This design was run with modified .lib files in place of the original ASAP7 PDK's. Gate delays, capacitances and power were changed (see the excerpt below), so these are not the results of the original ASAP7. The PDK's .lef, .gds and wire RC files are unchanged.

### config.mk
export PLATFORM = asap7
export DESIGN_NAME = mult_arbiter
export DESIGN_NICKNAME = d
export VERILOG_FILES = /design/src/rtl/mult_arbiter.sv
export SDC_FILE = /design/constraint.sdc
export NUM_CORES = 1
export LEC_CHECK = 0
export BUFFER_PORTS_ARGS = -buffer_cell BUFx2_ASAP7_75t_R
export CAP_MARGIN = 25
export CORE_MARGIN = 1.5
export CORE_UTILIZATION = 30
export CORNER = WC
export CTS_CLUSTER_SIZE = 16
export DETAILED_ROUTE_END_ITERATION = 10
export PLACE_DENSITY = 0.68
export RECOVER_POWER = 25
export SYNTH_ARGS = -nofsm -noshare
export SYNTH_HDL_FRONTEND = slang
export SYNTH_SLANG_ARGS = --single-unit
export TNS_END_PERCENT = 20
export WC_NLDM_LIB_FILES = /design/modified/asap7sc7p5t_AO_RVT_SS_nldm_211120.lib /design/modified/asap7sc7p5t_INVBUF_RVT_SS_nldm_220122.lib /design/modified/asap7sc7p5t_OA_RVT_SS_nldm_211120.lib /design/modified/asap7sc7p5t_SIMPLE_RVT_SS_nldm_211120.lib /design/modified/asap7sc7p5t_SEQ_RVT_SS_nldm_220123.lib
### constraint.sdc
# times in ps, capacitances in fF
create_clock -name clk -period 410 [get_ports clk]
set_input_delay 41 -clock clk [delete_from_list [all_inputs] [get_ports clk]]
set_output_delay 41 -clock clk [all_outputs]
set_load 2 [all_outputs]
### src/rtl/mult_arbiter.sv
// -----------------------------------------------------------------------------
// mult_arbiter
//   Shares one multi-cycle, variable-latency multiplier between NUM_REQ
//   requesters. A round-robin arbiter accepts one operation at a time. The
//   accepted operands are latched onto m_a/m_b, and a single-cycle m_valid
//   start pulse is issued. The arbiter then waits for m_done and returns the
//   product to the granted requester as a one-cycle rsp_valid strobe. If the
//   multiplier never answers, a watchdog aborts the operation and reports
//   rsp_err with a zero result.
//
//   Parameters
//     DATA_WIDTH  operand width; the product is 2*DATA_WIDTH
//     NUM_REQ     number of requesters (>= 2)
//     TIMEOUT     maximum WAIT cycles before abort; 0 disables the watchdog
//
//   Ports
//     clk, rst_n      clock; asynchronous active-low reset
//     req_valid       per-requester request, held until req_ready
//     req_a, req_b    packed operands, slice i belongs to requester i
//     req_ready       one-hot accept strobe (IDLE only)
//     rsp_valid       one-hot one-cycle result strobe to the granted requester
//     rsp_c, rsp_err  result data / watchdog abort flag, qualified by rsp_valid
//     m_a, m_b        operands to the multiplier, stable from ISSUE through WAIT
//     m_valid         single-cycle start pulse to the multiplier
//     m_done, m_c     completion strobe and product from the multiplier
//     busy            high in every state except IDLE
// -----------------------------------------------------------------------------
module mult_arbiter #(
    parameter int DATA_WIDTH = 32,
    parameter int NUM_REQ    = 4,
    parameter int TIMEOUT    = 256
) (
    input  logic                          clk,
    input  logic                          rst_n,
    input  logic [NUM_REQ-1:0]            req_valid,
    input  logic [NUM_REQ*DATA_WIDTH-1:0] req_a,
    input  logic [NUM_REQ*DATA_WIDTH-1:0] req_b,
    output logic [NUM_REQ-1:0]            req_ready,
    output logic [NUM_REQ-1:0]            rsp_valid,
    output logic [2*DATA_WIDTH-1:0]       rsp_c,
    output logic                          rsp_err,
    output logic [DATA_WIDTH-1:0]         m_a,
    output logic [DATA_WIDTH-1:0]         m_b,
    output logic                          m_valid,
    input  logic                          m_done,
    input  logic [2*DATA_WIDTH-1:0]       m_c,
    output logic                          busy
);

    localparam int IDX_W = $clog2(NUM_REQ);
    // The watchdog only ever holds 0..TIMEOUT-1; abort fires on the cycle it
    // would have reached TIMEOUT.
    localparam int WD_W  = (TIMEOUT > 1) ? $clog2(TIMEOUT) : 1;
    localparam logic [WD_W-1:0]  WD_LAST  = WD_W'((TIMEOUT > 0) ? TIMEOUT - 1 : 0);
    localparam logic [IDX_W:0]   NREQ     = (IDX_W + 1)'(NUM_REQ);
    localparam logic [IDX_W-1:0] LAST_IDX = IDX_W'(NUM_REQ - 1);
    localparam bit               WD_EN    = (TIMEOUT != 0);

    typedef enum logic [1:0] {
        IDLE  = 2'd0,
        ISSUE = 2'd1,
        WAIT  = 2'd2,
        RESP  = 2'd3
    } state_t;

    state_t                  state_q, state_d;
    logic [IDX_W-1:0]        rr_ptr_q, rr_ptr_d;
    logic [IDX_W-1:0]        grant_q, grant_d;
    logic [DATA_WIDTH-1:0]   m_a_q, m_a_d;
    logic [DATA_WIDTH-1:0]   m_b_q, m_b_d;
    logic [2*DATA_WIDTH-1:0] rsp_c_q, rsp_c_d;
    logic                    rsp_err_q, rsp_err_d;
    logic [WD_W-1:0]         wd_q, wd_d;

    logic [DATA_WIDTH-1:0]   a_arr [NUM_REQ];
    logic [DATA_WIDTH-1:0]   b_arr [NUM_REQ];
    logic                    found;
    logic [IDX_W-1:0]        winner;
    logic [IDX_W:0]          cand;

    always_comb begin
        for (int i = 0; i < NUM_REQ; i++) begin
            a_arr[i] = req_a[i*DATA_WIDTH +: DATA_WIDTH];
            b_arr[i] = req_b[i*DATA_WIDTH +: DATA_WIDTH];
        end
    end

    // Round-robin search starting at rr_ptr; the candidate index wraps modulo
    // NUM_REQ without a divider so non-power-of-two NUM_REQ works too.
    always_comb begin
        found  = 1'b0;
        winner = '0;
        cand   = '0;
        for (int k = 0; k < NUM_REQ; k++) begin
            cand = {1'b0, rr_ptr_q} + (IDX_W + 1)'(k);
            if (cand >= NREQ) begin
                cand = cand - NREQ;
            end
            if (!found && req_valid[cand[IDX_W-1:0]]) begin
                found  = 1'b1;
                winner = cand[IDX_W-1:0];
            end
        end
    end

    always_comb begin
        state_d   = state_q;
        rr_ptr_d  = rr_ptr_q;
        grant_d   = grant_q;
        m_a_d     = m_a_q;
        m_b_d     = m_b_q;
        rsp_c_d   = rsp_c_q;
        rsp_err_d = rsp_err_q;
        wd_d      = wd_q;
        req_ready = '0;
        rsp_valid = '0;
        m_valid   = 1'b0;
        case (state_q)
            IDLE: begin
                // rst_n gating keeps req_ready low while reset is held.
                if (found && rst_n) begin
                    req_ready[winner] = 1'b1;
                    m_a_d             = a_arr[winner];
                    m_b_d             = b_arr[winner];
                    grant_d           = winner;
                    state_d           = ISSUE;
                end
            end
            ISSUE: begin
                m_valid = 1'b1;
                wd_d    = '0;
                state_d = WAIT;
            end
            WAIT: begin
                // A completion arriving on the timeout cycle still wins.
                if (m_done) begin
                    rsp_c_d   = m_c;
                    rsp_err_d = 1'b0;
                    state_d   = RESP;
                end else if (WD_EN && (wd_q == WD_LAST)) begin
                    rsp_c_d   = '0;
                    rsp_err_d = 1'b1;
                    state_d   = RESP;
                end else begin
                    wd_d = wd_q + 1'b1;
                end
            end
            RESP: begin
                rsp_valid[grant_q] = 1'b1;
                rr_ptr_d           = (grant_q == LAST_IDX) ? '0 : grant_q + 1'b1;
                state_d            = IDLE;
            end
            default: state_d = IDLE;
        endcase
    end

    always_ff @(posedge clk or negedge rst_n) begin
        if (!rst_n) begin
            state_q   <= IDLE;
            rr_ptr_q  <= '0;
            grant_q   <= '0;
            m_a_q     <= '0;
            m_b_q     <= '0;
            rsp_c_q   <= '0;
            rsp_err_q <= 1'b0;
            wd_q      <= '0;
        end else begin
            state_q   <= state_d;
            rr_ptr_q  <= rr_ptr_d;
            grant_q   <= grant_d;
            m_a_q     <= m_a_d;
            m_b_q     <= m_b_d;
            rsp_c_q   <= rsp_c_d;
            rsp_err_q <= rsp_err_d;
            wd_q      <= wd_d;
        end
    end

    assign m_a     = m_a_q;
    assign m_b     = m_b_q;
    assign rsp_c   = rsp_c_q;
    assign rsp_err = rsp_err_q;
    assign busy    = (state_q != IDLE);

endmodule

### asap7_excerpts/config.mk
# Excerpt of asap7/config.mk
# A value set with ?= is a default, which the design's own settings replace.
export DONT_USE_CELLS          = *x1p*_ASAP7* *xp*_ASAP7*
export DONT_USE_CELLS          += SDF* ICG*
export PLACE_DENSITY ?= 0.60
export MIN_ROUTING_LAYER       ?= M2
export MIN_CLK_ROUTING_LAYER   ?= M4
export MAX_ROUTING_LAYER       ?= M7
### asap7_excerpts/tech.lef
# Excerpt of asap7/lef/asap7_tech_1x_201209.lef
LAYER M1
  TYPE ROUTING ;
  DIRECTION VERTICAL ;
  PITCH 0.036 ;
  WIDTH 0.018 ;
END M1
LAYER M2
  TYPE ROUTING ;
  DIRECTION HORIZONTAL ;
  WIDTH 0.018 ;
  PITCH 0.045 0.036 ;
END M2
LAYER M3
  TYPE ROUTING ;
  DIRECTION VERTICAL ;
  PITCH 0.036 ;
  WIDTH 0.018 ;
END M3
LAYER M4
  TYPE ROUTING ;
  DIRECTION HORIZONTAL ;
  PITCH 0.048 ;
  WIDTH 0.024 ;
END M4
LAYER M5
  TYPE ROUTING ;
  DIRECTION VERTICAL ;
  PITCH 0.048 ;
  WIDTH 0.024 ;
END M5
LAYER M6
  TYPE ROUTING ;
  DIRECTION HORIZONTAL ;
  PITCH 0.064 ;
  WIDTH 0.032 ;
END M6
LAYER M7
  TYPE ROUTING ;
  DIRECTION VERTICAL ;
  PITCH 0.064 ;
  WIDTH 0.032 ;
  TYPE ROUTING ;
  DIRECTION VERTICAL ;
END M7
# Excerpt of asap7/lef/asap7sc7p5t_28_R_1x_220121a.lef
SITE asap7sc7p5t
  CLASS CORE ;
  SIZE 0.054 BY 0.270 ;
END asap7sc7p5t
### asap7_excerpts/setRC.tcl
# Excerpt of asap7/setRC.tcl
# Resistance in kohm and capacitance in fF, per um of wire. Final timing uses extracted values instead.
set_layer_rc -layer M2 -resistance 4.62311E-02 -capacitance 1.84542E-01
set_layer_rc -layer M3 -resistance 3.63251E-02 -capacitance 1.53955E-01
set_layer_rc -layer M4 -resistance 2.03083E-02 -capacitance 1.89434E-01
set_layer_rc -layer M5 -resistance 1.93005E-02 -capacitance 1.71593E-01
set_layer_rc -layer M6 -resistance 1.18619E-02 -capacitance 1.76146E-01
set_layer_rc -layer M7 -resistance 1.25311E-02 -capacitance 1.47030E-01
set_wire_rc -signal -resistance 3.23151E-02 -capacitance 1.73323E-01
set_wire_rc -clock -resistance 5.13971E-02 -capacitance 1.44549E-01
### asap7_excerpts/modified/cells.lib
/* modified .lib: these are not the original PDK's values */
/* Excerpt of the modified library that the flow read. Cells: for some kinds of gate, the type with
   the most instances after synthesis of run 1. Some cells of the worst setup path after synthesis
   of run 1 are included. Some of that path's arcs have their delay table, with only the index
   points near the path's slews and loads. Of an arc's conditions, only those that set its delay on
   the path are kept. The other tables are samples, cut to their first index points. Units and
   nominal conditions, the same in each file, are given once. Everything else is left out. */
/* /design/modified/asap7sc7p5t_AO_RVT_SS_nldm_211120.lib (modified) */
library (asap7sc7p5t_AO_RVT_SS_nldm_211120) {
  delay_model : table_lookup;
  capacitive_load_unit (1,ff);
  leakage_power_unit : "1pW";
  time_unit : "1ps";
  voltage_unit : "1V";
  nom_voltage : 0.63;
  lu_table_template (delay_template_7x7_x1) {
    variable_1 : input_net_transition;
    variable_2 : total_output_net_capacitance;
  }
  cell (AO21x1_ASAP7_75t_R) {
    area : 0.08748;
    pin (Y) {
      direction : output;
      function : "(A1 * A2) + (B)";
      max_capacitance : 46.08;
      timing () {
        related_pin : "B";
        timing_sense : positive_unate;
        timing_type : combinational;
        when : "(!A1 * A2)";
        cell_fall (delay_template_7x7_x1) {
          index_1 ("20, 40");
          index_2 ("1.44, 2.88, 5.76");
          values ( \
            "37.9524, 45.5689, 59.483", \
            "42.4732, 50.1139, 64.0417" \
          );
        }
      }
    }
    pin (A1) {
      direction : input;
      capacitance : 0.349864;
    }
    pin (A2) {
      direction : input;
      capacitance : 0.359211;
    }
    pin (B) {
      direction : input;
      capacitance : 0.359816;
    }
  }
  cell (AO32x1_ASAP7_75t_R) {
    area : 0.11664;
    leakage_power () {
      value : 2804.66;
    }
    pin (Y) {
      direction : output;
      function : "(A1 * A2 * A3) + (B1 * B2)";
      max_capacitance : 46.08;
    }
    pin (A1) {
      direction : input;
      capacitance : 0.317545;
    }
    pin (A2) {
      direction : input;
      capacitance : 0.260341;
    }
    pin (A3) {
      direction : input;
      capacitance : 0.293185;
    }
    pin (B1) {
      direction : input;
      capacitance : 0.282467;
    }
    pin (B2) {
      direction : input;
      capacitance : 0.253704;
    }
  }
}
/* /design/modified/asap7sc7p5t_INVBUF_RVT_SS_nldm_220122.lib (modified) */
library (asap7sc7p5t_INVBUF_RVT_SS_nldm_211120) {
  lu_table_template (delay_template_7x7_x1) {
    variable_1 : input_net_transition;
    variable_2 : total_output_net_capacitance;
  }
  power_lut_template (power_template_7x7_x1) {
    variable_1 : input_transition_time;
    variable_2 : total_output_net_capacitance;
  }
  cell (BUFx2_ASAP7_75t_R) {
    area : 0.0729;
    leakage_power () {
      value : 3036.3;
    }
    pin (Y) {
      direction : output;
      function : "A";
      max_capacitance : 92.16;
      internal_power () {
        related_pin : "A";
        rise_power (power_template_7x7_x1) {
          index_1 ("5, 10, 20");
          index_2 ("1.44, 2.88");
          values ( \
            "0.232788, 0.243391", \
            "0.22957, 0.239817", \
            "0.222489, 0.231173" \
          );
        }
      }
    }
    pin (A) {
      direction : input;
      capacitance : 0.349485;
    }
  }
  cell (BUFx3_ASAP7_75t_R) {
    area : 0.08748;
    pin (Y) {
      direction : output;
      function : "A";
      max_capacitance : 92.16;
      timing () {
        related_pin : "A";
        timing_sense : positive_unate;
        timing_type : combinational;
        cell_rise (delay_template_7x7_x1) {
          index_1 ("10, 20");
          index_2 ("1.44, 2.88");
          values ( \
            "32.7387, 38.0012", \
            "38.0003, 43.2279" \
          );
        }
      }
    }
    pin (A) {
      direction : input;
      capacitance : 0.405518;
    }
  }
  cell (INVx1_ASAP7_75t_R) {
    area : 0.04374;
    leakage_power () {
      value : 975.878;
    }
    pin (Y) {
      direction : output;
      function : "!A";
      max_capacitance : 46.08;
      timing () {
        related_pin : "A";
        timing_sense : negative_unate;
        timing_type : combinational;
        cell_rise (delay_template_7x7_x1) {
          index_1 ("5, 10");
          index_2 ("0.72, 1.44");
          values ( \
            "12.7181, 18.7178", \
            "14.983, 21.0241" \
          );
        }
      }
    }
    pin (A) {
      direction : input;
      capacitance : 0.578766;
    }
  }
}
/* /design/modified/asap7sc7p5t_OA_RVT_SS_nldm_211120.lib (modified) */
library (asap7sc7p5t_OA_RVT_SS_nldm_211120) {
  lu_table_template (delay_template_7x7_x1) {
    variable_1 : input_net_transition;
    variable_2 : total_output_net_capacitance;
  }
  power_lut_template (power_template_7x7_x1) {
    variable_1 : input_transition_time;
    variable_2 : total_output_net_capacitance;
  }
  cell (OA211x2_ASAP7_75t_R) {
    area : 0.11664;
    leakage_power () {
      value : 3254.84;
    }
    pin (Y) {
      direction : output;
      function : "(A1 * B * C) + (A2 * B * C)";
      max_capacitance : 92.16;
      internal_power () {
        related_pin : "C";
        when : "(!A1 * A2 * B)";
        rise_power (power_template_7x7_x1) {
          index_1 ("5, 10");
          index_2 ("1.44, 2.88");
          values ( \
            "0.170161, 0.17462", \
            "0.169361, 0.173833" \
          );
        }
      }
    }
    pin (A1) {
      direction : input;
      capacitance : 0.357489;
    }
    pin (A2) {
      direction : input;
      capacitance : 0.380308;
    }
    pin (B) {
      direction : input;
      capacitance : 0.288304;
    }
    pin (C) {
      direction : input;
      capacitance : 0.296373;
    }
  }
  cell (OA222x2_ASAP7_75t_R) {
    area : 0.17496;
    pin (Y) {
      direction : output;
      function : "(A1 * B1 * C1) + (A1 * B1 * C2) + (A1 * B2 * C1) + (A1 * B2 * C2) + (A2 * B1 * C1) + (A2 * B1 * C2) + (A2 * B2 * C1) + (A2 * B2 * C2)";
      max_capacitance : 92.16;
      timing () {
        related_pin : "B1";
        timing_sense : positive_unate;
        timing_type : combinational;
        when : "(!A1 * A2 * !B2 * !C1 * C2)";
        cell_rise (delay_template_7x7_x1) {
          index_1 ("20, 40, 80");
          index_2 ("1.44, 2.88");
          values ( \
            "53.9341, 61.1936", \
            "59.1708, 66.4181", \
            "69.0071, 76.3204" \
          );
        }
      }
    }
    pin (A1) {
      direction : input;
      capacitance : 0.432681;
    }
    pin (A2) {
      direction : input;
      capacitance : 0.397851;
    }
    pin (B1) {
      direction : input;
      capacitance : 0.397343;
    }
    pin (B2) {
      direction : input;
      capacitance : 0.36312;
    }
    pin (C1) {
      direction : input;
      capacitance : 0.400077;
    }
    pin (C2) {
      direction : input;
      capacitance : 0.376315;
    }
  }
}
/* /design/modified/asap7sc7p5t_SIMPLE_RVT_SS_nldm_211120.lib (modified) */
library (asap7sc7p5t_SIMPLE_RVT_SS_nldm_211120) {
  lu_table_template (delay_template_7x7_x1) {
    variable_1 : input_net_transition;
    variable_2 : total_output_net_capacitance;
  }
  cell (AND3x1_ASAP7_75t_R) {
    area : 0.08748;
    leakage_power () {
      value : 1598.27;
    }
    pin (Y) {
      direction : output;
      function : "(A * B * C)";
      max_capacitance : 46.08;
      timing () {
        related_pin : "B";
        timing_sense : positive_unate;
        timing_type : combinational;
        cell_fall (delay_template_7x7_x1) {
          index_1 ("10, 20, 40");
          index_2 ("0.72, 1.44");
          values ( \
            "28.7951, 33.8071", \
            "33.3675, 38.39", \
            "41.151, 46.3098" \
          );
        }
      }
    }
    pin (A) {
      direction : input;
      capacitance : 0.433448;
    }
    pin (B) {
      direction : input;
      capacitance : 0.403795;
    }
    pin (C) {
      direction : input;
      capacitance : 0.403171;
    }
  }
  cell (NAND2x1_ASAP7_75t_R) {
    area : 0.08748;
    leakage_power () {
      value : 1642.04;
    }
    pin (Y) {
      direction : output;
      function : "(!A) + (!B)";
      max_capacitance : 46.08;
    }
    pin (A) {
      direction : input;
      capacitance : 0.721421;
    }
    pin (B) {
      direction : input;
      capacitance : 0.721066;
    }
  }
  cell (NAND2x2_ASAP7_75t_R) {
    area : 0.1458;
    pin (Y) {
      direction : output;
      function : "(!A) + (!B)";
      max_capacitance : 92.16;
      timing () {
        related_pin : "A";
        timing_sense : negative_unate;
        timing_type : combinational;
        cell_rise (delay_template_7x7_x1) {
          index_1 ("20, 40");
          index_2 ("1.44, 2.88, 5.76");
          values ( \
            "25.8012, 31.9276, 43.9516", \
            "34.4457, 41.5096, 53.8065" \
          );
        }
      }
    }
    pin (A) {
      direction : input;
      capacitance : 1.39715;
    }
    pin (B) {
      direction : input;
      capacitance : 1.49054;
    }
  }
  cell (NOR2x1_ASAP7_75t_R) {
    area : 0.08748;
    leakage_power () {
      value : 1974.69;
    }
    pin (Y) {
      direction : output;
      function : "(!A * !B)";
      max_capacitance : 46.08;
      timing () {
        related_pin : "A";
        timing_sense : negative_unate;
        timing_type : combinational;
        cell_rise (delay_template_7x7_x1) {
          index_1 ("5, 10, 20");
          index_2 ("0.72, 1.44, 2.88");
          values ( \
            "11.2952, 15.0618, 22.5127", \
            "12.6172, 16.4117, 23.8933", \
            "14.9058, 18.7287, 26.2557" \
          );
        }
      }
    }
    pin (A) {
      direction : input;
      capacitance : 0.78037;
    }
    pin (B) {
      direction : input;
      capacitance : 0.793193;
    }
  }
  cell (OR3x1_ASAP7_75t_R) {
    area : 0.08748;
    leakage_power () {
      value : 1225.77;
    }
    pin (Y) {
      direction : output;
      function : "(A) + (B) + (C)";
      max_capacitance : 46.08;
      timing () {
        related_pin : "A";
        timing_sense : positive_unate;
        timing_type : combinational;
        cell_rise (delay_template_7x7_x1) {
          index_1 ("5, 10");
          index_2 ("0.72, 1.44, 2.88");
          values ( \
            "20.7909, 26.0579, 36.1507", \
            "22.6757, 27.9687, 38.109" \
          );
        }
      }
    }
    pin (A) {
      direction : input;
      capacitance : 0.472294;
    }
    pin (B) {
      direction : input;
      capacitance : 0.439377;
    }
    pin (C) {
      direction : input;
      capacitance : 0.439825;
    }
  }
  cell (TIEHIx1_ASAP7_75t_R) {
    area : 0.04374;
    leakage_power () {
      value : 1.34294;
    }
    pin (H) {
      direction : output;
      function : "1";
    }
  }
  cell (XNOR2x2_ASAP7_75t_R) {
    area : 0.16038;
    leakage_power () {
      value : 4362.35;
    }
    pin (Y) {
      direction : output;
      function : "(A * B) + (!A * !B)";
      max_capacitance : 92.16;
      timing () {
        related_pin : "A";
        timing_sense : positive_unate;
        timing_type : combinational;
        when : "B";
        cell_rise (delay_template_7x7_x1) {
          index_1 ("5, 10, 20");
          index_2 ("1.44, 2.88");
          values ( \
            "27.392, 32.4472", \
            "28.5288, 33.5858", \
            "30.7693, 35.817" \
          );
        }
      }
    }
    pin (A) {
      direction : input;
      capacitance : 0.811972;
    }
    pin (B) {
      direction : input;
      capacitance : 0.772912;
    }
  }
}
/* /design/modified/asap7sc7p5t_SEQ_RVT_SS_nldm_220123.lib (modified) */
library (asap7sc7p5t_SEQ_RVT_SS_nldm_220123) {
  lu_table_template (delay_template_7x7) {
    variable_1 : input_net_transition;
    variable_2 : total_output_net_capacitance;
  }
  power_lut_template (passive_power_template_7x1) {
    variable_1 : input_transition_time;
  }
  cell (DFFASRHQNx1_ASAP7_75t_R) {
    area : 0.37908;
    leakage_power () {
      value : 6887.55;
    }
    pin (QN) {
      direction : output;
      function : "IQN";
      max_capacitance : 46.08;
      timing () {
        related_pin : "CLK";
        timing_sense : non_unate;
        timing_type : rising_edge;
        cell_fall (delay_template_7x7) {
          index_1 ("5, 10");
          index_2 ("0.72, 1.44");
          values ( \
            "68.2935, 76.2436", \
            "69.8508, 77.8189" \
          );
        }
      }
    }
    pin (CLK) {
      direction : input;
      capacitance : 0.425302;
      internal_power () {
        when : "(!D * !RESETN * !SETN * !QN)";
        rise_power (passive_power_template_7x1) {
          index_1 ("5, 10, 20");
          values ( \
            "0.290807, 0.288654, 0.285242" \
          );
        }
      }
    }
    pin (D) {
      direction : input;
      capacitance : 0.517255;
    }
    pin (RESETN) {
      direction : input;
      capacitance : 0.689944;
    }
    pin (SETN) {
      direction : input;
      capacitance : 1.00588;
    }
    ff (IQN,IQNN) {
      clear : "!SETN";
      clocked_on : "CLK";
      next_state : "!D";
      preset : "!RESETN";
    }
  }
}
Results with the modified .lib:
# Word level (Yosys, flattened, before mapping)
# Cells that the tools add are included.
[op_classes]
addsub = 9
magnitude_cmp = 13
n_eq_ne = 9
n_mux = 46
bitwise_logic = 1
n_reduce_logical = 17
[ops]
columns = ["operator", "n"]
rows = [
  ["32-bit binary-select mux with 2-bit select", 2],
  ["32-bit 2-to-1 mux", 4],
  ["64-bit 2-to-1 mux", 2],
  ["2-bit 2-to-1 mux", 12],
  ["2-bit by 3-bit less-than comparator with 1-bit output, second input constant", 6],
  ["8-bit 2-to-1 mux", 2],
  ["8-bit one-hot mux with 2 select lines", 1],
  ["1-bit 2-to-1 mux", 13],
  ["3-bit greater-or-equal comparator, second input constant", 4],
  ["4-bit 2-to-1 mux", 3],
  ["8-bit by 1-bit adder with 8-bit output, second input constant", 1],
  ["1-bit binary-select mux with 2-bit select", 4],
  ["8-bit == test, second input constant", 1],
  ["2-bit one-hot mux with 4 select lines", 1],
  ["2-bit by 1-bit subtractor with 2-bit output, second input constant", 4],
  ["2-bit by 2-bit adder with 3-bit output, second input constant", 2],
  ["2-bit == test, second input constant", 3],
  ["1-bit logical AND", 6],
  ["2-bit inequality test, second input constant", 3],
  ["2-bit AND reduction", 3],
  ["2-bit nonzero test", 3],
  ["1-bit demux with 2-bit select", 2],
  ["2-bit by 1-bit greater-or-equal comparator with 1-bit output, second input constant", 2],
  ["2-bit by 1-bit adder with 3-bit output, second input constant", 1],
  ["8 further kinds", 10],
]
[word_totals]
regBits = 143
input_bits = 327
word_cells = 103

# Longest topological paths before layout
# Gate-level depths: netlist of run 1.
[logic_depth]
depth_word = 20
mapped_depth = 8
mapped_depth_nobuf = 5

# Worst setup path before layout of run 1
# No wires, ideal clock.
[synth_timing]
path_type = "reg-to-reg"
from = "register rr_ptr_q[0]"
to = "register m_a_q[13], in the netlist m_a[13]"
setup_ps = 29.0
t_arrival_ps = 434.0
required_ps = 381.0
setup_slack_ps = -52.9
stages_incl_launch_ff = 9
period_less_slack_ps = 462.9
path_cell_list = "DFFASRHQNx1 > BUFx6f > AND3x1 > AO221x1 > AO21x1 > NAND2x2 > BUFx2 > OA222x2 > BUFx3"
[synth_via]
elab_chain_len = 18
word_cells_on_any_way = 43
classes_between = "add/sub: 7; order compare: 4; mux: 23; bitwise: 1; reduce/logical: 8"
[synth_rtl]
columns = ["element", "line", "rtl"]
rows = [
  ["start: declaration", "67", "logic [IDX_W-1:0] rr_ptr_q, rr_ptr_d;"],
  ["start signal: assignment", "169", "rr_ptr_q <= rr_ptr_d;"],
  ["parallel branches: the longest is 18 deep, another holds 2-bit by 1-bit adder with 3-bit output", "--", ""],
  ["end signal: assignment", "171", "m_a_q <= m_a_d;"],
  ["end: declaration", "69", "logic [DATA_WIDTH-1:0] m_a_q, m_a_d;"],
]
# Several ways; the timed one is not identified. The select of a mux whose other input is x is not followed.
# A chain may end at the register's enable or synchronous reset.

# Worst setup path in the final report of run 1
[layout_timing]
from = "register rr_ptr_q[1]"
to = "output port req_ready[0]"
[layout_via]
elab_chain_len = 20
word_cells_on_any_way = 45
classes_between = "add/sub: 7; order compare: 6; mux: 24; reduce/logical: 8"
[layout_rtl]
columns = ["element", "line", "rtl"]
rows = [
  ["parallel branches: the longest is 18 deep, another holds 2-bit by 1-bit adder with 3-bit output", "--", ""],
  ["4-bit 2-to-1 mux (*)", "121", "if (found && rst_n) begin"],
  ["4-bit 2-to-1 mux (*)", "118", "case (state_q)"],
  ["end: declaration", "38", "output logic [NUM_REQ-1:0] req_ready,"],
]
# Mark *: on every way between the ends. The select of a mux whose other input is x is not followed.

# The excerpt's cells in the synthesized netlist of run 1
[synth_cells_by_type]
columns = ["cell", "n", "area_um2"]
rows = [
  ["BUFx2", 172, 12.539],
  ["OA211x2", 171, 19.945],
  ["DFFASRHQNx1", 143, 54.208],
  ["INVx1", 142, 6.211],
  ["AO32x1", 104, 12.131],
  ["AO21x1", 56, 4.899],
  ["AND3x1", 45, 3.937],
  ["OR3x1", 45, 3.937],
  ["OA222x2", 24, 4.199],
  ["BUFx3", 23, 2.012],
  ["NOR2x1", 7, 0.612],
  ["NAND2x1", 6, 0.525],
  ["NAND2x2", 2, 0.292],
  ["XNOR2x2", 1, 0.160],
  ["TIEHIx1", 1, 0.044],
  ["types not in the excerpt (16)", 47, 5.817],
  ["all cells", 989, 131.468],
]

# Slew, load and delay along the worst setup path after synthesis of run 1
# No wires, ideal clock.
[synth_path_start]
path_type = "reg-to-reg"
launch_clock_arrival_ps = 0.0
[synth_arcs]
columns = ["cell", "pins", "edge_in_out", "in_slew_ps", "fanout", "load_fF", "arc_delay_ps", "t_out_ps"]
rows = [
  ["DFFASRHQNx1", "CLK->QN", "rise->fall", 0.0, 1, 0.77, 67.3, 67.3],
  ["BUFx6f", "A->Y", "fall->fall", 30.4, 7, 3.51, 46.4, 113.7],
  ["AND3x1", "B->Y", "fall->fall", 19.2, 1, 0.30, 30.1, 143.8],
  ["AO221x1", "C->Y", "fall->fall", 12.3, 2, 1.08, 47.1, 190.9],
  ["AO21x1", "B->Y", "fall->fall", 22.0, 7, 3.32, 48.1, 239.0],
  ["NAND2x2", "A->Y", "fall->rise", 38.2, 7, 2.65, 39.5, 278.5],
  ["BUFx2", "A->Y", "rise->rise", 44.1, 10, 4.00, 65.5, 344.1],
  ["OA222x2", "B1->Y", "rise->rise", 48.5, 1, 0.41, 56.0, 400.1],
  ["BUFx3", "A->Y", "rise->rise", 18.5, 1, 0.52, 33.9, 434.0],
]
[synth_path_end]
t_arrival_ps = 434.0
required_ps = 381.0
setup_slack_ps = -52.9

Results with the modified .lib:
==> results.sh, run 1 <==
export IMPL_grt_ovfl_total=0
export IMPL_crit_path_end_kind="output pin"
export IMPL_die_w_um=23.9
export IMPL_rsz0062_at_grt="true"
export IMPL_relSlewSlack_pct=-64.0
export IMPL_drc=0
export IMPL_dpl_cell_count=1591
export IMPL_slowest_stage="DFFASRHQNx1"
export IMPL_syn_cell_area_um2=131
export IMPL_r2r_slack_ps=-76
export IMPL_cap_violations=0
export IMPL_wl_mm=5.63
export IMPL_worst_path_most_repeated_cell="BUFx6f"
export IMPL_synth_top_area_share_pct=41.2
export IMPL_ctsHtreeMaxLevel=4
export IMPL_ys_types=31
export IMPL_slowest_delay_ps=105
export IMPL_hold_path_class="in2reg"
export IMPL_synth_cells=989
export IMPL_critPathMaxFanout=5
export IMPL_crit_required_ps=369
export IMPL_port_buffers=465
export IMPL_final_nets=2385
export IMPL_setup_worst_path_start_class="register"
export IMPL_wl_per_cell_um=2.53
export IMPL_use_m3_pct=18.3
export IMPL_async_flop_share_pct=100
export IMPL_synth_top_cells_by_area="DFFASRHQNx1, OA211x2, BUFx2, AO32x1, INVx1"
export IMPL_utilization_pct=50.5
export IMPL_cts_sinks=143
export IMPL_grt_max_degree=70
export IMPL_syn_to_final_growth_pct=67.0
export IMPL_yosys_area_top_type="DFFASRHQNx1"
export IMPL_setup_viol=83
export IMPL_cellPowerDensity_mw_per_mm2=12000
export IMPL_grt_pass1_wl_mm=7.31
export IMPL_clk_pin_slew_worst_paths_ps=34
export IMPL_ys_flop_type="DFFASRHQNx1"
export IMPL_drive_above_1_share_pct=66.2
export IMPL_finalHoldWorstSlack_ps=23.5
export IMPL_grt_pass1_vias=12800
export IMPL_final_hold_viol_count=0
export IMPL_hpwl_mm=3.57
export IMPL_tightest_slew_ps=525
export IMPL_clk_path_buf_depth=2
export IMPL_holdCritStartpoint="req_b[14]"
export IMPL_antenna_cells=0
export IMPL_grtUsagem2_pct=22.6
export IMPL_cts_root_buf="BUFx4"
export IMPL_grt_util_all_layers_pct=10.2
export IMPL_p_leak_uw=3.88
export IMPL_gp_congestion=0.591
export IMPL_r2r_cells=8
export IMPL_fmax_mhz=1720
export IMPL_ios=466
export IMPL_detail_route_vias_per_cell=7.06
export IMPL_yosysSeqAreaShare_pct=41.2
export IMPL_critPathArrivalTime_ps=541
export IMPL_crit_chain="AND3x1, AO221x1, AO21x2, BUFx6f, AND2x2, BUFx6f"
export IMPL_avgSynthCellArea_um2=0.133
export IMPL_cts_tree="built"
export IMPL_drt_pre_antenna_iters=4
export IMPL_violations="max-slew violations, negative setup slack"
export IMPL_criticalPathCategory="reg2out"
export IMPL_finalNonFillerCells=2225
export IMPL_yosys_warnings=1
export IMPL_drt_first_iter_violations=479
export IMPL_rr_startpoint="rr_ptr_q[1]"
export IMPL_min_delay_path_depth=5
export IMPL_core_um2=434
export IMPL_dieArea_um2=573
export IMPL_worstReg2RegEnd="m_b[9]"
export IMPL_grt_busiest_layer="M2"
export IMPL_min_period_ps=582
export IMPL_synth_most_common_cell="BUFx2"
export IMPL_antenna_left=0
export IMPL_worstHoldEndpoint="m_b[14]"
export IMPL_num_rows=77
export IMPL_finClkSkew_ps=9.05
export IMPL_yosys_register_bits=143
export IMPL_slew_viol_final=102
export IMPL_numCtsBuffers=17
export IMPL_fin_crit_sh_pct=142
export IMPL_use_m4_pct=5.63
export IMPL_via_count=15700
export IMPL_clock_latency_ps=166
export IMPL_fp_dieH_um=23.9
export IMPL_setup_ws_ps=-172
export IMPL_ir_drop_v=0.00645
export IMPL_initial_core_util_pct=30.3
export IMPL_status="finished with violations"
export IMPL_synth_common_cells="BUFx2, OA211x2, DFFASRHQNx1"
==> kinds of logic after synthesis <==
logic type / count (synthesis) / share of synthesized area, %
compound gates: 377 / 33.4
xor+xnor: 1 / 0.122
buf+inv: 349 / 17.2
flops: 143 / 41.2
other cells: 1 / 0.0333
simple gates: 118 / 8.02
==> stage by stage <==
step	total power [µW]	TNS, ps	setup slack [ps]	cell area (µm²)
finish	2640	-4690	-172	220
global route	2720	-6025	-199	220
detailed placement	2000	-6193	-105	167
floorplan	1830	-1825	-27.5	138
CTS	2540	-4908	-185	200
global placement	1990	-5725	-96.0	167
==> where the power goes <==
part	internal (µW)	switching [µW]	total, µW
Clock	256	130	386
Sequential	727	52.2	779
Combinational	899	567	1470
Total	1880	750	2640
==> sequential cells by signal, indices dropped and copies added (netlist names) <==
register / cells
grant_q: 2
state_q: 2
m_a: 32
m_b: 32
rsp_c: 64
rsp_err: 1
wd_q: 8
rr_ptr_q: 2
==> worst max-delay path, delay by kind of cell, from the launching register on <==
kind | cells | cell delay [ps]
flip-flops | 1 | 105
AO/OA/AOI/OAI | 2 | 99
AND/OR/NAND/NOR | 2 | 85
buffers and inverters | 2 | 85
==> cell usage in the layout (no fill, tap or decap), drive strengths merged <==
| master | netlist | final |
|---|---|---|
| OA222 | 24 | 24 |
| CKINVDC | 0 | 1 |
| NAND2 | 8 | 10 |
| AO32 | 104 | 104 |
| AND2 | 4 | 4 |
| AND4 | 2 | 2 |
| AND3 | 45 | 45 |
| OR2 | 4 | 4 |
| AO221 | 2 | 2 |
| OA211 | 171 | 172 |
| OA21 | 6 | 6 |
| AO22 | 1 | 1 |
| AO21 | 56 | 56 |
| BUF | 207 | 1132 |
| INV | 142 | 153 |
| OR5 | 1 | 1 |
| NOR2 | 7 | 7 |
| AOI22 | 1 | 1 |
| TIEHI | 1 | 143 |
| OR3 | 45 | 45 |
| AOI221 | 2 | 2 |
| AOI21 | 3 | 3 |
| OR4 | 2 | 2 |
| DFFASRHQN | 143 | 143 |
| XNOR2 | 1 | 1 |
| OAI21 | 7 | 7 |
==> repair_timing <==
item                       CTS  global route
pin swaps                   78            21
hold buffers               329           251
hold endpoints to repair   153           123
setup endpoints to repair   77            88
resized for setup           45            19
cloned                       2             5
setup buffers               11             6
==> cell type report <==
class | instances | area (µm²)
repair buffers | 1112 | 87.9
clock inverters | 12 | 1.25
multi-input cells | 499 | 55.5
well taps | 154 | 4.49
tie cells | 143 | 6.25
inverters | 142 | 6.31
fillers | 1845 | 215
flip-flops and latches | 143 | 54.2
clock buffers | 20 | 3.63
==> metal layers <==
metal | share of wire, % | routed length, µm
M3 | 45 | 2530
M7 | 0 | 0
M5 | 5.8 | 329
M6 | 0 | 0
M2 | 32 | 1770
M4 | 18 | 998
==> worst max-delay path by stage <==
stage,from,end,slack [ps],depth (start not counted)
2_1_floorplan,rr_ptr_q[0],m_a[24],-28,8
3_3_place_gp,req_valid[2],m_a[30],-96,6
3_5_place_dp,req_valid[2],m_a[30],-105,6
4_1_cts,rr_ptr_q[1],req_ready[2],-185,6
5_1_grt,rr_ptr_q[1],req_ready[2],-199,6
6_report,rr_ptr_q[1],req_ready[0],-172,6
No activity file was read; power rests on OpenSTA's default activity.
==> run 2: changes to the inputs <==
--- a/config.mk
+++ b/config.mk
@@ -5,6 +5,7 @@
 export SDC_FILE = /design/constraint.sdc
 export NUM_CORES = 1
 export LEC_CHECK = 0
+export ABC_AREA = 1
 export BUFFER_PORTS_ARGS = -buffer_cell BUFx2_ASAP7_75t_R
 export CAP_MARGIN = 25
 export CORE_MARGIN = 1.5
@@ -12,7 +13,7 @@
 export CORNER = WC
 export CTS_CLUSTER_SIZE = 16
 export DETAILED_ROUTE_END_ITERATION = 10
-export PLACE_DENSITY = 0.68
+export PLACE_DENSITY = 0.65
 export RECOVER_POWER = 25
 export SYNTH_ARGS = -nofsm -noshare
 export SYNTH_HDL_FRONTEND = slang
Results with the modified .lib:
==> results.sh, run 2 <==
export IMPL_min_period_ps=643
export IMPL_synth_cells=1416
export IMPL_cap_violations=0
export IMPL_ctsHtreeMaxLevel=4
export IMPL_synth_most_common_cell="INVx1"
export IMPL_n_fill_cell=2250
export IMPL_ys_types=31
export IMPL_finClkSkew_ps=13.4
export IMPL_largest_reg_flops=64
export IMPL_power_internal_uw=3000
export IMPL_avgSynthCellArea_um2=0.119
export IMPL_detail_route_vias_per_cell=6.38
export IMPL_finalSetupTns_ps=-12641
export IMPL_p_leak_uw=5.05
export IMPL_via_count=18300
export IMPL_wl_m4_mm=1.03
export IMPL_cts_sinks=143
export IMPL_yosysSeqAreaShare_pct=32.2
export IMPL_drt_pre_antenna_iters=4
export IMPL_grt_ovfl_total=0
export IMPL_yosys_warnings=1
export IMPL_initial_core_util_pct=30.3
export IMPL_p_switching_uw=1550
export IMPL_gp_congestion=0.568
export IMPL_synth_top_cells_by_area="DFFASRHQNx1, NOR2x1, AOI21x1, AOI211x1, INVx1"
export IMPL_rsz0062_at_grt="true"
export IMPL_fp_dieH_um=26.7
export IMPL_cts_tree="built"
export IMPL_dpl_cell_area_um2=215
export IMPL_grt_max_degree=51
export IMPL_crit_chain="BUFx6f, INVx8, NOR2x2, NOR2x1, NOR2x1, NOR2x1, NOR2x1, AOI21x1, BUFx6f, AOI21x1, INVx2, NOR2x1, BUFx2"
export IMPL_p_seq_share_pct=18.8
export IMPL_setup_worst_path_start_class="register"
export IMPL_tightest_slew_ps=524
export IMPL_ios=466
export IMPL_wl_mm=6.76
export IMPL_setup_ws_ps=-233
export IMPL_p_sw_share_pct=34.0
export IMPL_clk_path_buf_depth=2
export IMPL_final_nets=3008
export IMPL_final_cell_mix="BUFx2, INVx1, NOR2x1"
export IMPL_syn_cell_area_um2=169
export IMPL_grt_util_all_layers_pct=9.97
export IMPL_core_um2=556
export IMPL_numCtsBuffers=17
export IMPL_critPathMaxFanout=5
export IMPL_ir_drop_v=0.00585
export IMPL_cellPowerDensity_mw_per_mm2=16100
export IMPL_criticalPathCategory="reg2out"
export IMPL_syn_to_final_growth_pct=68.1
export IMPL_antenna_left=0
export IMPL_yosys_register_bits=143
export IMPL_relSlewSlack_pct=-63.8
export IMPL_status="finished with violations"
export IMPL_wl_m2_mm=2.11
export IMPL_clk_pin_slew_worst_paths_ps=29
export IMPL_grt_pass1_wl_mm=8.90
export IMPL_cts_root_buf="BUFx8"
export IMPL_critPathArrivalTime_ps=602
export IMPL_final_hold_viol_count=0
export IMPL_setup_viol=122
export IMPL_slowest_delay_ps=83
export IMPL_power_frac_comb_pct=68.8
export IMPL_violations="max-slew violations, negative setup slack"
export IMPL_crit_path_end_kind="output pin"
export IMPL_crit_required_ps=369
export IMPL_drive_above_1_share_pct=50.2
export IMPL_hold_path_class="in2reg"
export IMPL_drc=0
export IMPL_critical_path_top_delay_family="buffers and inverters"
export IMPL_fmax_mhz=1560
export IMPL_slowest_stage="DFFASRHQNx1"
export IMPL_slew_viol_final=100
export IMPL_final_cell_area_um2=283
export IMPL_hpwl_mm=4.30
export IMPL_synth_common_cells="INVx1, NOR2x1, AOI21x1"
export IMPL_final_common_cell="BUFx2"
export IMPL_worst_path_most_repeated_cell="NOR2x1"
export IMPL_grt_pass1_vias=16100
export IMPL_num_rows=87
export IMPL_wl_per_cell_um=2.36
export IMPL_port_buffers=465
export IMPL_yosys_area_top_type="DFFASRHQNx1"
export IMPL_crit_buf_inv=5
export IMPL_ys_flop_type="DFFASRHQNx1"
export IMPL_clock_latency_ps=155
export IMPL_antenna_cells=0
export IMPL_synth_top_area_share_pct=32.2
export IMPL_p_clk_share_pct=12.4
export IMPL_wl_m3_mm=3.23
export IMPL_fin_crit_sh_pct=157
export IMPL_die_w_um=26.7
export IMPL_async_flop_share_pct=100
export IMPL_dieArea_um2=713
export IMPL_drt_first_iter_violations=385
[run 2: cell count changes in the layout (fill, tap and decap cells not counted), sizes merged, moves of 5 or more]
cell     previous run  this run
INV               153       318
CKINVDC             1         9
NOR2                7       278
NOR3                0         5
AOI21               3       163
OA211             172         0
OA222              24         0
AO32              104         0
BUF              1132      1296
AOI211              0       105
OR3                45         2
AO21               56        95
OAI21               7       106
AND3               45         6
[run 2: routing by layer]
layer | track usage (%) | vias to the layer above | share of wire, %
M1 | - | 6756 | -
M2 | 21.0 | 9558 | 31
M3 | 19.5 | 1660 | 48
M4 | 5.49 | 324 | 15
M5 | 2.99 | 8 | 5.7
M6 | 0 | 2 | 0.015
M7 | 0 | - | 0.044
[run 2: tightest hold or removal path: stages]
cell      delay [ps]
BUFx2             33
BUFx2             40
INVx1             20
AOI211x1          17
OAI21x1           18
AOI21x1           12
[run 2: cell families after synthesis]
logic type,count (synthesis),share of synthesized area (%)
AND/OR/NAND/NOR,306,16.2
other,1,0.0260
buffers and inverters,487,16.3
AO/OA/AOI/OAI,474,34.8
flip-flops,143,32.2
XOR/XNOR,5,0.476
[run 2: area by class of cell]
cell class | instances | area [µm²] | area share (%)
timing repair inverter | 1 | 0.321 | 0.113
sequential | 143 | 54.2 | 19.1
inverter | 311 | 14.0 | 4.96
multi-input combinational | 785 | 87.8 | 31.0
clock inverter | 15 | 3.30 | 1.16
timing repair buffer | 1279 | 107 | 37.8
tap | 174 | 5.07 | 1.79
clock buffer | 17 | 5.31 | 1.87
tie | 143 | 6.25 | 2.21
[run 2: per-stage QoR]
| step | hold slack [ps] | util [%] | setup slack (ps) | instances | power [µW] |
|---|---|---|---|---|---|
| finish | 5.14 | 51.0 | -233 | 2868 | 4560 |
| global route | 0.587 | 51.0 | -268 | 2868 | 4700 |
| CTS | -50.4 | 47.2 | -243 | 2602 | 4350 |
| detailed placement | 71.5 | 38.7 | -141 | 2120 | 3320 |
| global placement | 69.4 | 38.7 | -132 | 2120 | 3310 |
| floorplan | 17.0 | - | -79.4 | 1558 | 2660 |
[run 2: repair_timing]
item                                    4_1_cts  5_1_grt
setup buffers                                 8        3
endpoints found under the hold margin       131       87
hold buffers                                434      255
gates resized for setup                      83       27
pin swaps                                    42        9
cloned                                        9        9
endpoints found under the setup margin      142      141
[run 2: path summary, 6_finish.rpt]
path	start	slack [ps]	cells past startpoint	endpoint
setup / recovery	rr_ptr_q[0]	-233	13	req_ready[2]
max in group asynchronous	rst_n	-66	5	rsp_c[21]
hold reg to reg	wd_q[1]	71	1	wd_q[1]
min in group asynchronous	rst_n	142	4	rsp_c[58]
hold / removal	req_a[102]	5	6	m_a[6]
setup reg to reg	rr_ptr_q[0]	-149	13	m_a[26]
[run 2: power by group through the flow]
stage                     combinational, µW  clock (µW)  sequential [µW]
after floorplan                        1820           0              845
after global placement                 2450           0              858
after detailed placement               2460           0              860
after CTS                              2930         569              851
after global routing                   3250         584              863
final                                  3140         564              856
==> run 3: changes to the inputs <==
--- a/config.mk
+++ b/config.mk
@@ -5,7 +5,6 @@
 export SDC_FILE = /design/constraint.sdc
 export NUM_CORES = 1
 export LEC_CHECK = 0
-export ABC_AREA = 1
 export BUFFER_PORTS_ARGS = -buffer_cell BUFx2_ASAP7_75t_R
 export CAP_MARGIN = 25
 export CORE_MARGIN = 1.5
@@ -13,7 +12,7 @@
 export CORNER = WC
 export CTS_CLUSTER_SIZE = 16
 export DETAILED_ROUTE_END_ITERATION = 10
-export PLACE_DENSITY = 0.65
+export PLACE_DENSITY = 0.66
 export RECOVER_POWER = 25
 export SYNTH_ARGS = -nofsm -noshare
 export SYNTH_HDL_FRONTEND = slang
==> constraint.sdc (replaced) <==
# times in ps, capacitances in fF
create_clock -name clk -period 680 [get_ports clk]
set_input_delay 68 -clock clk [delete_from_list [all_inputs] [get_ports clk]]
set_output_delay 68 -clock clk [all_outputs]
set_load 2 [all_outputs]
Results with the modified .lib:
==> results.sh, run 3 (synthesis results as in run 1) <==
export IMPL_status="finished with violations"
export IMPL_violations="max-slew violations"
export IMPL_gp_congestion=0.584
export IMPL_num_rows=77
export IMPL_hpwl_mm=3.54
export IMPL_via_count=13700
export IMPL_cap_violations=0
export IMPL_numCtsBuffers=17
export IMPL_cts_tree="built"
export IMPL_finalSetupTns_ps=0
export IMPL_wl_m3_mm=2.21
export IMPL_clock_latency_ps=170
export IMPL_die_w_um=23.9
export IMPL_clk_pin_slew_worst_paths_ps=36
export IMPL_critPathMaxFanout=12
export IMPL_grt_pass1_vias=12400
export IMPL_grt_ovfl_total=0
export IMPL_criticalPathCategory="reg2out"
export IMPL_dpl_cell_area_um2=163
export IMPL_dieArea_um2=573
export IMPL_drc=0
export IMPL_grt_pass1_wl_mm=7.04
export IMPL_utilization_pct=44.2
export IMPL_antenna_cells=0
export IMPL_core_um2=434
export IMPL_fin_crit_sh_pct=95.4
export IMPL_wl_per_cell_um=2.64
export IMPL_dpl_cell_count=1566
export IMPL_cellPowerDensity_mw_per_mm2=8080
export IMPL_detail_route_vias_per_cell=7.21
export IMPL_p_leak_uw=3.10
export IMPL_antenna_left=0
export IMPL_min_period_ps=648
export IMPL_fmax_mhz=1540
export IMPL_wl_m2_mm=1.57
export IMPL_drt_first_iter_violations=437
export IMPL_setup_worst_path_start_class="register"
export IMPL_finalNonFillerCells=1906
export IMPL_drive_above_1_share_pct=59.5
export IMPL_relSlewSlack_pct=-73.0
export IMPL_clk_path_buf_depth=2
export IMPL_ir_drop_v=0.00329
export IMPL_crit_path_end_kind="output pin"
export IMPL_crit_required_ps=612
export IMPL_rsz0062_at_grt="true"
export IMPL_cts_sinks=143
export IMPL_largest_reg_flops=64
export IMPL_final_hold_viol_count=0
export IMPL_n_fill_cell=2038
export IMPL_final_cell_area_um2=192
export IMPL_grt_max_degree=89
export IMPL_wl_mm=5.03
export IMPL_critPathArrivalTime_ps=580
export IMPL_finClkSkew_ps=9.99
export IMPL_setup_viol=0
export IMPL_final_nets=2066
export IMPL_ctsHtreeMaxLevel=4
export IMPL_syn_to_final_growth_pct=46.1
export IMPL_port_buffers=465
export IMPL_cts_root_buf="BUFx4"
export IMPL_hold_path_class="in2reg"
export IMPL_slew_viol_final=147
export IMPL_fp_dieH_um=23.9
export IMPL_tightest_slew_ps=554
export IMPL_grt_util_all_layers_pct=9.87
export IMPL_drt_pre_antenna_iters=4
export IMPL_final_cell_mix="BUFx2, OA211x2, DFFASRHQNx1, TIEHIx1, INVx1"
export IMPL_ios=466
export IMPL_initial_core_util_pct=30.3
export IMPL_final_common_cell="BUFx2"
export IMPL_wl_m4_um=944
[run 3: cell count changes in the layout (fill, tap and decap cells not counted), sizes merged, moves of 24 or more]
cell    change
AO21       -37
AOI21     -158
OR3        +43
AND3       +39
BUF       -488
INV       -168
OA211     +173
OAI21      -99
OA222      +24
AO32      +104
NOR2      -271
AOI211    -105
[run 3: layout make-up]
type	count	area [µm²]	area share (%)
repair buffers	790	59.3	30.9
multi-input cells	502	55.3	28.8
flip-flops and latches	143	54.2	28.2
tie cells	143	6.25	3.26
inverters	142	6.24	3.25
well taps	154	4.49	2.34
clock buffers	18	3.57	1.86
clock inverters	14	2.71	1.41
[run 3: where the power goes]
part / internal (µW) / switching (µW)
Clock: 158 / 87.8
Sequential: 438 / 31.6
Combinational: 507 / 326
Total: 1100 / 445
[run 3: stage by stage]
step / power, µW / hold WS, ps / worst slack [ps]
6_report: 1550 / 14.9 / 31.6
5_1_grt: 1600 / -0.728 / -2.23
3_5_place_dp: 1180 / 68.8 / 115
4_1_cts: 1540 / 0.00883 / 1.26
2_1_floorplan: 1090 / 44.0 / 217
3_3_place_gp: 1170 / 67.7 / 130
[run 3: final timing paths]
kind	from	end	slack, ps	depth (start not counted)
max in group asynchronous	rst_n	rsp_c[50]	108	6
max reg2reg	state_q[1]	m_a[14]	99	5
min reg2reg	wd_q[5]	wd_q[5]	67	1
min in group asynchronous	rst_n	m_a[10]	145	5
max	state_q[1]	req_ready[1]	32	4
min	req_a[74]	m_a[10]	15	4
[run 3: timing repair]
item / 4_1_cts / 5_1_grt
hold buffers: 267 / 32
setup buffers: 1 / 3
endpoints found under the hold margin: 215 / 34
setup endpoints to repair: 4 / 4
cloned: 1 / 5
gates resized for setup: 2 / 0
pin swaps: 1 / 2
[run 3: critical path, stage by stage, from the launching register on]
cell and delay (ps):
DFFASRHQNx1 110, AND4x2 110, OA211x2 87, AND2x2 56, BUFx2 45
[run 3: layer usage]
metal | up-vias | part of all wire [%] | GRT usage [%]
M7 | - | 0 | 0
M1 | 4938 | - | -
M5 | 2 | 6.2 | 4.02
M4 | 230 | 19 | 6.51
M3 | 1337 | 44 | 18.3
M6 | 0 | 0 | 0
M2 | 7227 | 31 | 20.1
